$ cat src/rtl/or4_sweep_ctrl.sv
// Self-test sequencer for the 4-input OR gate: sweeps all 16 input vectors, samples and scores outputs.
// Optional OR4_SWEEP_LOOP_EN: continuous mode (wrap 15->0, done pulses on the final sample, err_cnt saturates).
module or4_sweep_ctrl #(
  parameter int HOLD_CYCLES = 4,
  parameter int HOLD_W      = 8
) (
  input  logic       clk,
  input  logic       rst_n,
  input  logic       start,
  input  logic       abort,
  output logic       drv_a,
  output logic       drv_b,
  output logic       drv_c,
  output logic       drv_d,
  input  logic       obs_e,
  input  logic       obs_f,
  input  logic       obs_g,
  output logic       busy,
  output logic       done,
  output logic       pass,
  output logic [4:0] err_cnt,
  output logic [3:0] first_err_vec,
  output logic       first_err_valid
);

  typedef enum logic [1:0] {
    S_IDLE,
    S_DRIVE,
    S_SAMPLE,
    S_DONE
  } state_t;

  localparam logic [HOLD_W-1:0] HOLD_LAST = HOLD_W'(HOLD_CYCLES - 1);

  state_t            state, state_nx;
  logic [3:0]        vec, vec_nx;
  logic [HOLD_W-1:0] hold, hold_nx;
  logic [4:0]        err_nx;
  logic [3:0]        fev_nx;
  logic              fvalid_nx;
  logic              pass_nx;
  logic              run_err, run_err_nx;
  logic              busy_nx;
  logic              done_nx;
  logic [3:0]        drv_nx;
  logic [2:0]        expect_obs;
  logic              mismatch;

  assign expect_obs = {|vec, vec[3] | vec[2], vec[1] | vec[0]};
  assign mismatch   = ({obs_g, obs_f, obs_e} != expect_obs);

  // NOTE: every variable gets a default before the case so no path leaves one unassigned (no latches).
  always_comb begin
    state_nx   = state;
    vec_nx     = vec;
    hold_nx    = hold;
    err_nx     = err_cnt;
    fev_nx     = first_err_vec;
    fvalid_nx  = first_err_valid;
    pass_nx    = pass;
    run_err_nx = run_err;

    case (state)
      S_IDLE: begin
        if (start && !abort) begin
          state_nx   = S_DRIVE;
          vec_nx     = 4'd0;
          hold_nx    = '0;
          err_nx     = 5'd0;
          fvalid_nx  = 1'b0;
          pass_nx    = 1'b0;
          run_err_nx = 1'b0;
        end
      end

      S_DRIVE: begin
        if (abort) begin
          state_nx = S_IDLE;
          pass_nx  = 1'b0;
        end else begin
          hold_nx = hold + 1'b1;
          if (hold == HOLD_LAST) state_nx = S_SAMPLE;
        end
      end

      S_SAMPLE: begin
        if (abort) begin
          state_nx = S_IDLE;
          pass_nx  = 1'b0;
        end else begin
          if (mismatch) begin
            err_nx     = (err_cnt == 5'd31) ? err_cnt : err_cnt + 5'd1;
            run_err_nx = 1'b1;
            if (!first_err_valid) begin
              fev_nx    = vec;
              fvalid_nx = 1'b1;
            end
          end
          if (vec == 4'd15) begin
            // run_err tracks only the sweep now ending, so pass reflects this sweep alone
            pass_nx    = !(run_err || mismatch);
            run_err_nx = 1'b0;
`ifdef OR4_SWEEP_LOOP_EN
            state_nx = S_DRIVE;
            vec_nx   = 4'd0;
            hold_nx  = '0;
`else
            state_nx = S_DONE;
`endif
          end else begin
            state_nx = S_DRIVE;
            vec_nx   = vec + 4'd1;
            hold_nx  = '0;
          end
        end
      end

      S_DONE:  state_nx = S_IDLE;
      default: state_nx = S_IDLE;
    endcase

    busy_nx = (state_nx == S_DRIVE) || (state_nx == S_SAMPLE);
    drv_nx  = busy_nx ? vec_nx : 4'd0;
`ifdef OR4_SWEEP_LOOP_EN
    done_nx = (state_nx == S_SAMPLE) && (vec_nx == 4'd15);
`else
    done_nx = (state_nx == S_DONE);
`endif
  end

  // NOTE: sequential state uses non-blocking assignments so every flop samples pre-edge values.
  always_ff @(posedge clk or negedge rst_n) begin
    if (!rst_n) begin
      state                      <= S_IDLE;
      vec                        <= 4'd0;
      hold                       <= '0;
      err_cnt                    <= 5'd0;
      first_err_vec              <= 4'd0;
      first_err_valid            <= 1'b0;
      pass                       <= 1'b0;
      run_err                    <= 1'b0;
      busy                       <= 1'b0;
      done                       <= 1'b0;
      {drv_d, drv_c, drv_b, drv_a} <= 4'd0;
    end else begin
      state                      <= state_nx;
      vec                        <= vec_nx;
      hold                       <= hold_nx;
      err_cnt                    <= err_nx;
      first_err_vec              <= fev_nx;
      first_err_valid            <= fvalid_nx;
      pass                       <= pass_nx;
      run_err                    <= run_err_nx;
      busy                       <= busy_nx;
      done                       <= done_nx;
      {drv_d, drv_c, drv_b, drv_a} <= drv_nx;
    end
  end

endmodule
$ cat config.mk
export PLATFORM = ihp-sg13g2
export DESIGN_NAME = or4_sweep_ctrl
export DESIGN_NICKNAME = d
export VERILOG_FILES = /design/src/rtl/or4_sweep_ctrl.sv
export SDC_FILE = /design/constraint.sdc
export NUM_CORES = 1
export LEC_CHECK = 0
export BUFFER_PORTS_ARGS = -buffer_cell sg13g2_buf_2
export CAP_MARGIN = 15
export CORE_MARGIN = 20
export CORE_UTILIZATION = 35
export DETAILED_ROUTE_END_ITERATION = 16
export GPL_TIMING_DRIVEN = 0
export PLACE_DENSITY = 0.59
export SETUP_SLACK_MARGIN = 0.4
export SLEW_MARGIN = 20
export SYNTH_ARGS = -nofsm -noshare
export SYNTH_HDL_FRONTEND = slang
export SYNTH_SLANG_ARGS = --single-unit
$ cat constraint.sdc
create_clock -name clk -period 1.4 [get_ports clk]
set_input_delay 0.28 -clock clk [delete_from_list [all_inputs] [get_ports clk]]
set_output_delay 0.28 -clock clk [all_outputs]
set_load 0.05 [all_outputs]
Word-level counts from Yosys, hierarchy flattened --
Index checks and enable logic that the tools add are counted.
Word-level totals: output and inout port bits 17, logic and storage cells 87, input bits 7, register bits after elaboration 32
Cells by class: reductions and logical operators 15, equal/unequal tests 19, bitwise operators 4, $add $sub $neg 3, multiplexer cells 32
Operators with widths (number):
- two-way mux 8 bit | 4
- case mux 8 bit (3 select lines) | 1
- two-way mux 5 bit | 4
- two-way mux 4 bit | 4
- AND reduction 4 bit | 4
- inequality test 2 bit, second input constant | 7
- two-way mux 2 bit | 5
- case mux 5 bit (2 select lines) | 1
- AND reduction 5 bit | 2
- adder 8 x 1 -> 8 bit, second input constant | 1
- == test 2 bit, second input constant | 4
- == test 8 x 2 -> 1 bit, second input constant | 1
- two-way mux 1 bit | 8
- case mux 2 bit (4 select lines) | 1
- case mux 4 bit (2 select lines) | 1
- inequality test 3 bit, second input constant | 2
- adder 5 x 1 -> 5 bit, second input constant | 1
- == test 5 bit, second input constant | 1
- adder 4 x 1 -> 4 bit, second input constant | 1
- == test 2 x 1 -> 1 bit, second input constant | 2
- == test 4 bit, second input constant | 1
- case mux 1 bit (2 select lines) | 2
- OR reduction 4 bit | 1
- inequality test 3 bit | 1
- other kinds (9) | 13

Logic depth before layout (Yosys ltp) --
Gate-level depths: netlist (run 1).
depth after elaboration 7, gate-level depth with buffers 7

Worst setup path after synthesis (run 1) --
No wires, ideal clock.
path type register to register, start point register vec[2], end point register first_err_vec[0], slack 0.298 ns, setup time 0.123 ns, data arrival time 0.979 ns, stages on the path, launching flop included 7, clock period less this slack 1.102 ns, data required time 1.277 ns, cells stage by stage dfrbpq_1 buf_8 nor4_2 xor2_1 and2_2 nor4_2 mux2_1
On the way: longest elaborated chain between the ends 3, elaborated cells between the ends (all ways) 4, classes of those cells 1 x eq/ne; 1 x bitwise; 2 x reduce/logical
Ends and longest elaborated chain:
- start, declared | RTL line 36 | logic [3:0] vec, vec_nx;
- start signal, assigned | RTL line 147 | vec <= vec_nx;
- OR reduction 4 bit / OR 1 bit (equally long branches) | RTL line 49 | assign expect_obs = {|vec, vec[3] | vec[2], vec[1] | vec[0]};
- inequality test 3 bit * | RTL line 50 | assign mismatch = ({obs_g, obs_f, obs_e} != expect_obs);
- AND reduction 4 bit (no source line) *
- end signal, assigned | RTL line 150 | first_err_vec <= fev_nx;
- end, declared | RTL line 22 | output logic [3:0] first_err_vec,
Mark *: on every way between the ends. The rest lies on a longest branch, timed or not. A chain may end at the register's enable or synchronous reset.

Worst setup path in the final report (run 1) --
start point register vec[2], end point register first_err_vec[2]
On the way: longest elaborated chain between the ends 3, elaborated cells between the ends (all ways) 4, classes of those cells 1 x eq/ne; 1 x bitwise; 2 x reduce/logical
Ends and longest elaborated chain (RTL line):
- OR reduction 4 bit / OR 1 bit (equally long branches) | 49
- inequality test 3 bit | 50
- AND reduction 4 bit (no source line)
Several ways; a longest one is shown, not always the timed one.

==> results.yml, run 1 <==
routing:
  via_count: 1369
  wl_metal4_um: 107
  via_per_inst: 6.14
  dr_wl_metal3_mm: 2.60
  dr.pass1.iters: 4
  postRouteAntennaNets: 0
  wire_per_inst_um: 24.7
  wl_mm: 5.51
  drc: 0
  drt-metal2-wl_mm: 2.80
  drt_iter0_drc: 52
power:
  vdd_drop_max_v: 0.00605
  p_per_area_nw_per_um2: 540
  p_leak_nw: 291
sta:
  fin_crit_ps: 1160
  finalCritPeriodShare_pct: 83.2
  setup_violations: 0
  rsz0062_at_grt: "true"
  fmax_ghz: 0.859
  slew_headroom_pct: 90.7
  fin_skew_ps: 3.40
  tightest_slew_ps: 233
  totalNegativeSetupSlack_ps: 0
  maxSlewViolCount: 0
  hold_viol: 0
  drv_fanout: 0
critical_path:
  worstPathArrival_ps: 1270
  worst_r2r_path_depth: 8
  crit_path_start: "vec[2]$_DFF_PN0_"
  crit_path_start_kind: "flop"
  crit_path_end: "first_err_vec[2]$_DFFE_PN0P_"
  worstSetupPathType: "flop to flop"
  path_max_fanout: 6
  critPathRequiredTime_ps: 1510
  reg2reg_to: "first_err_vec[2]$_DFFE_PN0P_"
  cp-end-kind: "flop"
  rrSetupSlack_ps: 240
  reg2reg_from: "vec[2]$_DFF_PN0_"
yosys:
  synthFlopType: "dfrbpq_1"
  yosysTopAreaCellShare_pct: 53.6
  yosysWarningCount: 1
  ys_seq_elements: 32
  syn_inst: 169
  synth_seq_area_share_pct: 53.6
  synthTopCellsByArea: "dfrbpq_1, o21ai_1, nor2_1"
  syn_avg_cell_area_sq_um: 17.3
  yosysTopAreaCell: "dfrbpq_1"
  synth_cell_types: 31
  synth_area_sq_um: 2930
  synth_nets: 176
grt:
  grt_usage_pct: 4.78
  grt_max_degree: 9
  grt_pass1_vias: 1457
  gr-total-overflow: 0
  antenna_found_initial: 0
  grt_first_pass_wirelength_mm: 8.96
place:
  gp_congestion: 0.500
  hpwl_mm: 3.91
  port_buffers: 23
cts:
  cts_tree: "done"
  hold_buffers: 0
  cts.clk_slew.worst_paths_ps: 40
  clk_path_buf_depth: 2
  clock-sinks: 32
  cts_root_buffer: "buf_4"
  numCtsBuffers: 9
  clock_latency_ps: 230
  htree_num_levels: 3
floorplan:
  initial_core_util_pct: 36.9
  rows: 23
  ioPinCount: 24
  die_y_um: 131
  dieArea_sq_um: 17300
  nWellTaps: 0
  coreArea_sq_um: 7930
  die_w_um: 131
layout:
  nets: 232
  n_antenna_cell: 0
  post-route-util_pct: 45.5
  drive_gt1_share_pct: 26.5
  final_common_cell: "dfrbpq_1"
  seqCellArea_sq_um: 1570
  syn_to_final_growth_pct: 23.2
  multi_input_area_sq_um: 1290
  nFillCells: 479
  final_cell_mix: "dfrbpq_1, o21ai_1, buf_2"
outcome:
  status: "finished, final reports clean"
worst_hold_path:
  holdCritPathClass: "primary input to flop"
  hold_start: "abort"
job:
  drv_cap: 0
[how the worst min path moves through the flow]
stage,to,cells after the start
finish,done$_DFF_PN0_,3
global route,done$_DFF_PN0_,3
CTS,done$_DFF_PN0_,3
detailed placement,run_err$_DFFE_PN0P_,2
global placement,run_err$_DFFE_PN0P_,2
floorplan,run_err$_DFFE_PN0P_,2
[layout make-up]
cell class	instances	area share [%]
Buffer	5	2.32
Inverter	6	1.26
Timing Repair Buffer	45	13.4
Multi-Input combinational cell	126	35.7
Clock buffer	9	3.62
Sequential cell	32	43.6
[registers in the layout, summed over array words and instances, names as in the netlist, 2 cells and up]
name           cells
err_cnt            5
first_err_vec      4
hold               8
state              2
vec                4
[critical path, stage by stage, from the launching register on]
cell and delay (ps):
dfrbpq_1 180, buf_8 80, buf_16 70, nor4_2 90, xor2_1 110, and2_2 120, nor4_2 80, buf_2 140
mux2_1 170
[logic make-up after synthesis]
family	Yosys count	synth area share [%]
muxes	4	2.48
and+or+nand+nor	76	24.9
buffers and inverters	11	3.47
AOI/OAI and AO/OA	45	15.1
DFF	32	53.6
xor gates and xnor gates	1	0.496
[cell usage after synthesis (3+ instances only)]
library cell  number
nor2_1            13
nor3_1             6
and2_1            10
dfrbpq_1          32
a21o_1             6
nand2_1           12
nand3_1            6
mux2_1             4
nor2b_1            3
a21oi_1            9
a22oi_1            3
nand2b_1           8
nand3b_1           3
or3_1              3
inv_1              6
o21ai_1           26
[layer usage]
| metal | track usage, % | share of wire (%) | up-vias |
|---|---|---|---|
| Metal1 | - | - | 725 |
| Metal4 | 0 | 1.9 | 0 |
| Metal5 | 0 | 0 | - |
| Metal3 | 8.05 | 47 | 20 |
| Metal2 | 11.5 | 51 | 624 |
[power breakdown]
| part | switching (W) | total (W) | internal [W] |
|---|---|---|---|
| clock | 0.000209 | 0.000443 | 0.000234 |
| sequential | 0.0000241 | 0.00131 | 0.00129 |
| combinational | 0.000108 | 0.000194 | 0.0000855 |
| total | 0.000341 | 0.00195 | 0.00161 |
[through the flow]
stage | setup slack (ps) | total power [W] | area, sq um | hold WS (ps) | std cells
6_report | 235 | 0.00195 | 3610 | 296 | 223
3_3_place_gp | 159 | 0.00147 | 3140 | 287 | 192
3_5_place_dp | -86.1 | 0.00148 | 3200 | 288 | 201
5_1_grt | 146 | 0.00202 | 3610 | 276 | 223
4_1_cts | 202 | 0.00194 | 3520 | 285 | 222
2_1_floorplan | 298 | 0.00142 | 2930 | 266 | 169
[what timing repair did]
| item | in CTS | in global routing |
|---|---|---|
| endpoints found under the setup margin | 27 | 27 |
| gates resized for setup | 17 | 11 |
| pin swaps | 16 | 6 |
| setup buffers | 12 | 1 |
Note: power is estimated with default switching activity, not from simulation.
==> inputs of run 2 (changes only) <==
--- a/config.mk
+++ b/config.mk
@@ -11,7 +11,7 @@
 export CORE_UTILIZATION = 35
 export DETAILED_ROUTE_END_ITERATION = 16
 export GPL_TIMING_DRIVEN = 0
-export PLACE_DENSITY = 0.59
+export PLACE_DENSITY = 0.61
 export SETUP_SLACK_MARGIN = 0.4
 export SLEW_MARGIN = 20
 export SYNTH_ARGS = -nofsm -noshare
==> constraint.sdc (replaced) <==
create_clock -name clk -period 1 [get_ports clk]
set_input_delay 0.2 -clock clk [delete_from_list [all_inputs] [get_ports clk]]
set_output_delay 0.2 -clock clk [all_outputs]
set_load 0.05 [all_outputs]
==> run 2 against run 1 <==
Compared with the run above: the flow now finishes with violations (negative setup slack); count of clock-buffer cells in the layout rose by 5; via count rose by 9.5%; first-iteration DRC count rose by 130%; die area did not move; clock skew rose by 4.2 ps; combinational power rose by 70%; global-route usage rose by 0.37 points; fmax fell by 7.7%.
==> results.yml, run 2 (synthesis results as in run 1) <==
place:
  hpwl_mm: 4.07
  port_buffers: 23
  gp_congestion: 0.487
critical_path:
  crit_chain: "buf_8, buf_16, buf_1, buf_8, buf_8, buf_8, buf_8, and2_1, buf_1, o21ai_1, a21oi_2, and2_1"
  worstPathArrival_ps: 1380
  critPathRequiredTime_ps: 1110
  crit_top_cell: "buf_8"
  critPathTopFamily: "buffers and inverters"
  worstSetupPathType: "flop to flop"
  crit_slowest_cell: "dfrbpq_1"
  path_max_fanout: 5
  critPathBufInv: 8
  max_stage_delay_ps: 180
  cp-end-kind: "flop"
  crit_path_start_kind: "flop"
sta:
  hold_viol: 0
  fin_skew_ps: 7.56
  fin_crit_ps: 1260
  drv_fanout: 0
  worst_slack_ps: -262
  tightest_slew_ps: 214
  slew_headroom_pct: 91.5
  rsz0062_at_grt: "true"
  maxSlewViolCount: 0
  finalCritPeriodShare_pct: 126
  setup_violations: 31
  hold_ws_ps: 265
  fmax_ghz: 0.792
floorplan:
  die_w_um: 131
  nWellTaps: 0
  rows: 23
  dieArea_sq_um: 17300
  initial_core_util_pct: 36.9
  die_y_um: 131
  ioPinCount: 24
  coreArea_sq_um: 7930
power:
  p_per_area_nw_per_um2: 675
  p_leak_nw: 270
  power_w: 0.00287
  vdd_drop_max_v: 0.00815
routing:
  postRouteAntennaNets: 0
  wl_metal4_um: 132
  dr.pass1.iters: 4
  wl_mm: 6.18
  drc: 0
  drt_iter0_drc: 117
  via_per_inst: 6.00
  wire_per_inst_um: 24.7
  via_count: 1499
  drt-metal2-wl_mm: 3.39
  dr_wl_metal3_mm: 2.66
layout:
  nets: 254
  final_cell_mix: "buf_8, buf_1, o21ai_1"
  reg_top3: "hold (8), err_cnt (5)"
  top_register: "hold"
  n_antenna_cell: 0
  syn_to_final_growth_pct: 45.4
  largest_reg_flops: 8
  drive_gt1_share_pct: 39.6
grt:
  grt_usage_pct: 5.16
  grt_use_metal3_pct: 8.03
  antenna_found_initial: 0
  metal4_usage_pct: 0.0271
  grt_first_pass_wirelength_mm: 9.78
  grt_max_degree: 9
  grt_use_metal2_pct: 13.2
  grt_pass1_vias: 1505
  grt.busiest_layer: "Metal2"
  gr-total-overflow: 0
cts:
  clock-sinks: 32
  cts_root_buffer: "buf_4"
  htree_num_levels: 3
  clock_latency_ps: 230
  clk_path_buf_depth: 2
  hold_buffers: 0
  cts.clk_slew.worst_paths_ps: 40
  cts_tree: "done"
  numCtsBuffers: 9
job:
  drv_cap: 0
outcome:
  violations: "negative setup slack"
  status: "complete, but fails checks"
worst_hold_path:
  holdCritPathClass: "primary input to async pin"
[run 2: cell types whose count changed in the layout (fill, tap and decap cells not counted), sizes merged]
| cell | change |
|---|---|
| buf | +27 |
[run 2: area by class of cell]
cell class                 count  area, sq um
fill                         434         3670
buffer                         5          125
timing repair buffer          67         1000
multi-input combinational    126         1310
clock buffer                  14          167
inverter                       6         45.4
sequential                    32         1600
[run 2: what timing repair did]
item                                    4_1_cts  5_1_grt
pin swaps                                    12       11
gates resized for setup                      82        9
setup buffers                                28        7
endpoints found under the setup margin       72       49
[run 2: final timing paths]
kind                                     start                   to  slack [ps]  cells after the start
setup / recovery              vec[2]$_DFF_PN0_      drv_b$_DFF_PN0_        -260                     12
hold / removal                           rst_n   state[0]$_DFF_PN0_         260                      2
setup reg to reg              vec[2]$_DFF_PN0_      drv_b$_DFF_PN0_        -260                     12
hold reg to reg            hold[1]$_DFFE_PN0P_  hold[1]$_DFFE_PN0P_         300                      1
max in group asynchronous                rst_n  hold[4]$_DFFE_PN0P_         450                      4
min in group clk                         abort       done$_DFF_PN0_         290                      4
[run 2: through the flow]
step	cells	setup TNS, ps	area, sq um	worst slack, ps	util, %
global route	250	-7430	4250	-314	53.7
floorplan	169	-403	3030	-101	-
finish	250	-5120	4250	-262	53.7
detailed placement	201	-10200	3310	-517	41.7
CTS	243	-3400	4160	-208	52.4
global placement	192	-1710	3240	-226	40.9
[run 2: worst reg2reg max path, stage by stage, from the launching register on]
cell,delay (ps)
dfrbpq_1,180
buf_8,80
buf_16,70
buf_1,80
buf_8,80
buf_8,70
buf_8,70
buf_8,70
and2_1,70
buf_1,70
o21ai_1,130
a21oi_2,90
and2_1,90
[run 2: where the power goes]
| part | switching, W | internal (W) |
|---|---|---|
| combinational | 0.000162 | 0.000168 |
| clock | 0.000312 | 0.000384 |
| sequential | 0.0000355 | 0.00181 |
[run 2: metal layers]
metal | vias to the layer above | part of all wire (%)
Metal5 | - | 0
Metal4 | 0 | 2.1
Metal3 | 33 | 43
Metal2 | 691 | 55
Metal1 | 775 | -
==> inputs of run 3 (changes only) <==
--- a/config.mk
+++ b/config.mk
@@ -8,10 +8,10 @@
 export BUFFER_PORTS_ARGS = -buffer_cell sg13g2_buf_2
 export CAP_MARGIN = 15
 export CORE_MARGIN = 20
-export CORE_UTILIZATION = 35
+export CORE_UTILIZATION = 30
 export DETAILED_ROUTE_END_ITERATION = 16
 export GPL_TIMING_DRIVEN = 0
-export PLACE_DENSITY = 0.61
+export PLACE_DENSITY = 0.54
 export SETUP_SLACK_MARGIN = 0.4
 export SLEW_MARGIN = 20
 export SYNTH_ARGS = -nofsm -noshare
==> run 3 against run 2 <==
Compared with the run above: the run still ends with negative setup slack unresolved; via count decreased by 3.4%; first-iteration DRC count decreased by 30%; sequential share of layout area decreased by 0.51 points.
==> results.yml, run 3 (synthesis results as in run 1) <==
grt:
  antenna_found_initial: 0
  gr-total-overflow: 0
  grt_pass1_vias: 1413
  grt_max_degree: 9
  grt_first_pass_wirelength_mm: 9.27
  grt_usage_pct: 4.48
floorplan:
  die_y_um: 139
  nWellTaps: 0
  initial_core_util_pct: 31.5
  dieArea_sq_um: 19300
  ioPinCount: 24
  rows: 25
  die_w_um: 139
  coreArea_sq_um: 9300
routing:
  via_count: 1448
  dr.pass1.iters: 4
  postRouteAntennaNets: 0
  via_per_inst: 5.91
  drt_iter0_drc: 82
  wire_per_inst_um: 25.0
  drc: 0
  wl_mm: 6.13
critical_path:
  crit_path_start_kind: "flop"
  worstPathArrival_ps: 1230
  cp-end-kind: "flop"
  path_max_fanout: 4
  worstSetupPathType: "flop to flop"
  critPathRequiredTime_ps: 1100
cts:
  numCtsBuffers: 9
  clock-sinks: 32
  hold_buffers: 0
  cts_root_buffer: "buf_4"
  clock_latency_ps: 230
  cts_tree: "done"
  htree_num_levels: 3
  cts.clk_slew.worst_paths_ps: 40
  clk_path_buf_depth: 2
place:
  gp_congestion: 0.484
  port_buffers: 23
  placed_cells: 201
  hpwl_mm: 4.12
  dpl_cell_area_sq_um: 3310
  pre_cts_slack_ps: -532
layout:
  top_register: "hold"
  reg_top3: "hold (8), err_cnt (5)"
  final_common_cell: "o21ai_1"
  final_cell_mix: "o21ai_1, buf_1, buf_8"
  drive_gt1_share_pct: 39.2
  largest_reg_flops: 8
  nFillCells: 536
  nets: 249
  n_antenna_cell: 0
  design_area_sq_um: 4300
  syn_to_final_growth_pct: 46.9
  fin_cells: 245
outcome:
  violations: "negative setup slack"
  status: "complete, but fails checks"
power:
  p_per_area_nw_per_um2: 684
  clockPowerShare_pct: 23.8
  swShare_pct: 17.9
  vdd_drop_max_v: 0.00373
  power_frac_comb_pct: 13.4
  p_leak_nw: 353
  internal_power_w: 0.00242
  seq_power_share_pct: 62.8
  p_switching_w: 0.000525
sta:
  totalNegativeSetupSlack_ps: -2010
  fin_skew_ps: 9.85
  worst_slack_ps: -138
  setup_violations: 23
  hold_viol: 0
  finalCritPeriodShare_pct: 114
  rsz0062_at_grt: "true"
  drv_fanout: 0
  fmax_ghz: 0.878
  slew_headroom_pct: 92.1
  tightest_slew_ps: 198
  maxSlewViolCount: 0
  fin_crit_ps: 1140
job:
  drv_cap: 0
worst_hold_path:
  holdCritPathClass: "primary input to flop"
-- run 3: critical path: stages, from the launching register on --
cell and delay, ps:
dfrbpq_1 180, buf_8 80, buf_16 70, or3_1 150, a22oi_1 100, and2_2 140, buf_1 110, nand3_1 110
o21ai_1 60
-- run 3: metrics by stage --
step           hold WS [ps]  util (%)  total power (W)
6_report                208      46.2          0.00294
4_1_cts                 203      45.7          0.00295
2_1_floorplan           272         -          0.00202
3_5_place_dp            292      35.6          0.00211
3_3_place_gp            288      34.8          0.00210
5_1_grt                 191      46.2          0.00304
-- run 3: power groups by stage --
stage | registers [W] | clock network, W | logic [W]
floorplan | 0.00187 | 0 | 0.000147
global placement | 0.00186 | 0 | 0.000237
detailed placement | 0.00186 | 0 | 0.000250
CTS | 0.00185 | 0.000710 | 0.000391
global route | 0.00185 | 0.000773 | 0.000420
finish | 0.00185 | 0.000699 | 0.000395
-- run 3: worst paths after layout --
| path | cells after the start | slack, ps | to | startpoint |
|---|---|---|---|---|
| min in group asynchronous | 2 | 270 | vec[0]$_DFF_PN0_ | rst_n |
| hold / removal | 3 | 210 | done$_DFF_PN0_ | abort |
| max in group asynchronous | 4 | 460 | vec[3]$_DFF_PN0_ | rst_n |
| setup reg to reg | 8 | -140 | pass$_DFFE_PN0P_ | vec[2]$_DFF_PN0_ |
| setup / recovery | 8 | -140 | pass$_DFFE_PN0P_ | vec[2]$_DFF_PN0_ |
| hold reg to reg | 2 | 310 | run_err$_DFFE_PN0P_ | run_err$_DFFE_PN0P_ |
-- run 3: area by class of cell --
| class | instances | area (sq um) | share of cell area [%] |
|---|---|---|---|
| clock buffer | 14 | 167 | 3.88 |
| inverter | 6 | 45.4 | 1.06 |
| sequential | 32 | 1600 | 37.2 |
| timing repair buffer | 62 | 1030 | 24.0 |
| buffer | 5 | 125 | 2.91 |
| multi-input combinational | 126 | 1330 | 31.0 |
-- run 3: what timing repair did --
item	CTS	global route
gates resized for setup	86	3
setup buffers	26	4
endpoints found under the setup margin	72	49
pin swaps	12	6
-- run 3: layer usage --
layer   up-vias  GRT usage, %  routed length [um]
Metal5        -             0                   0
Metal4        0             0                  86
Metal1      769             -                   -
Metal2      663          11.4                3420
Metal3       16          7.07                2630
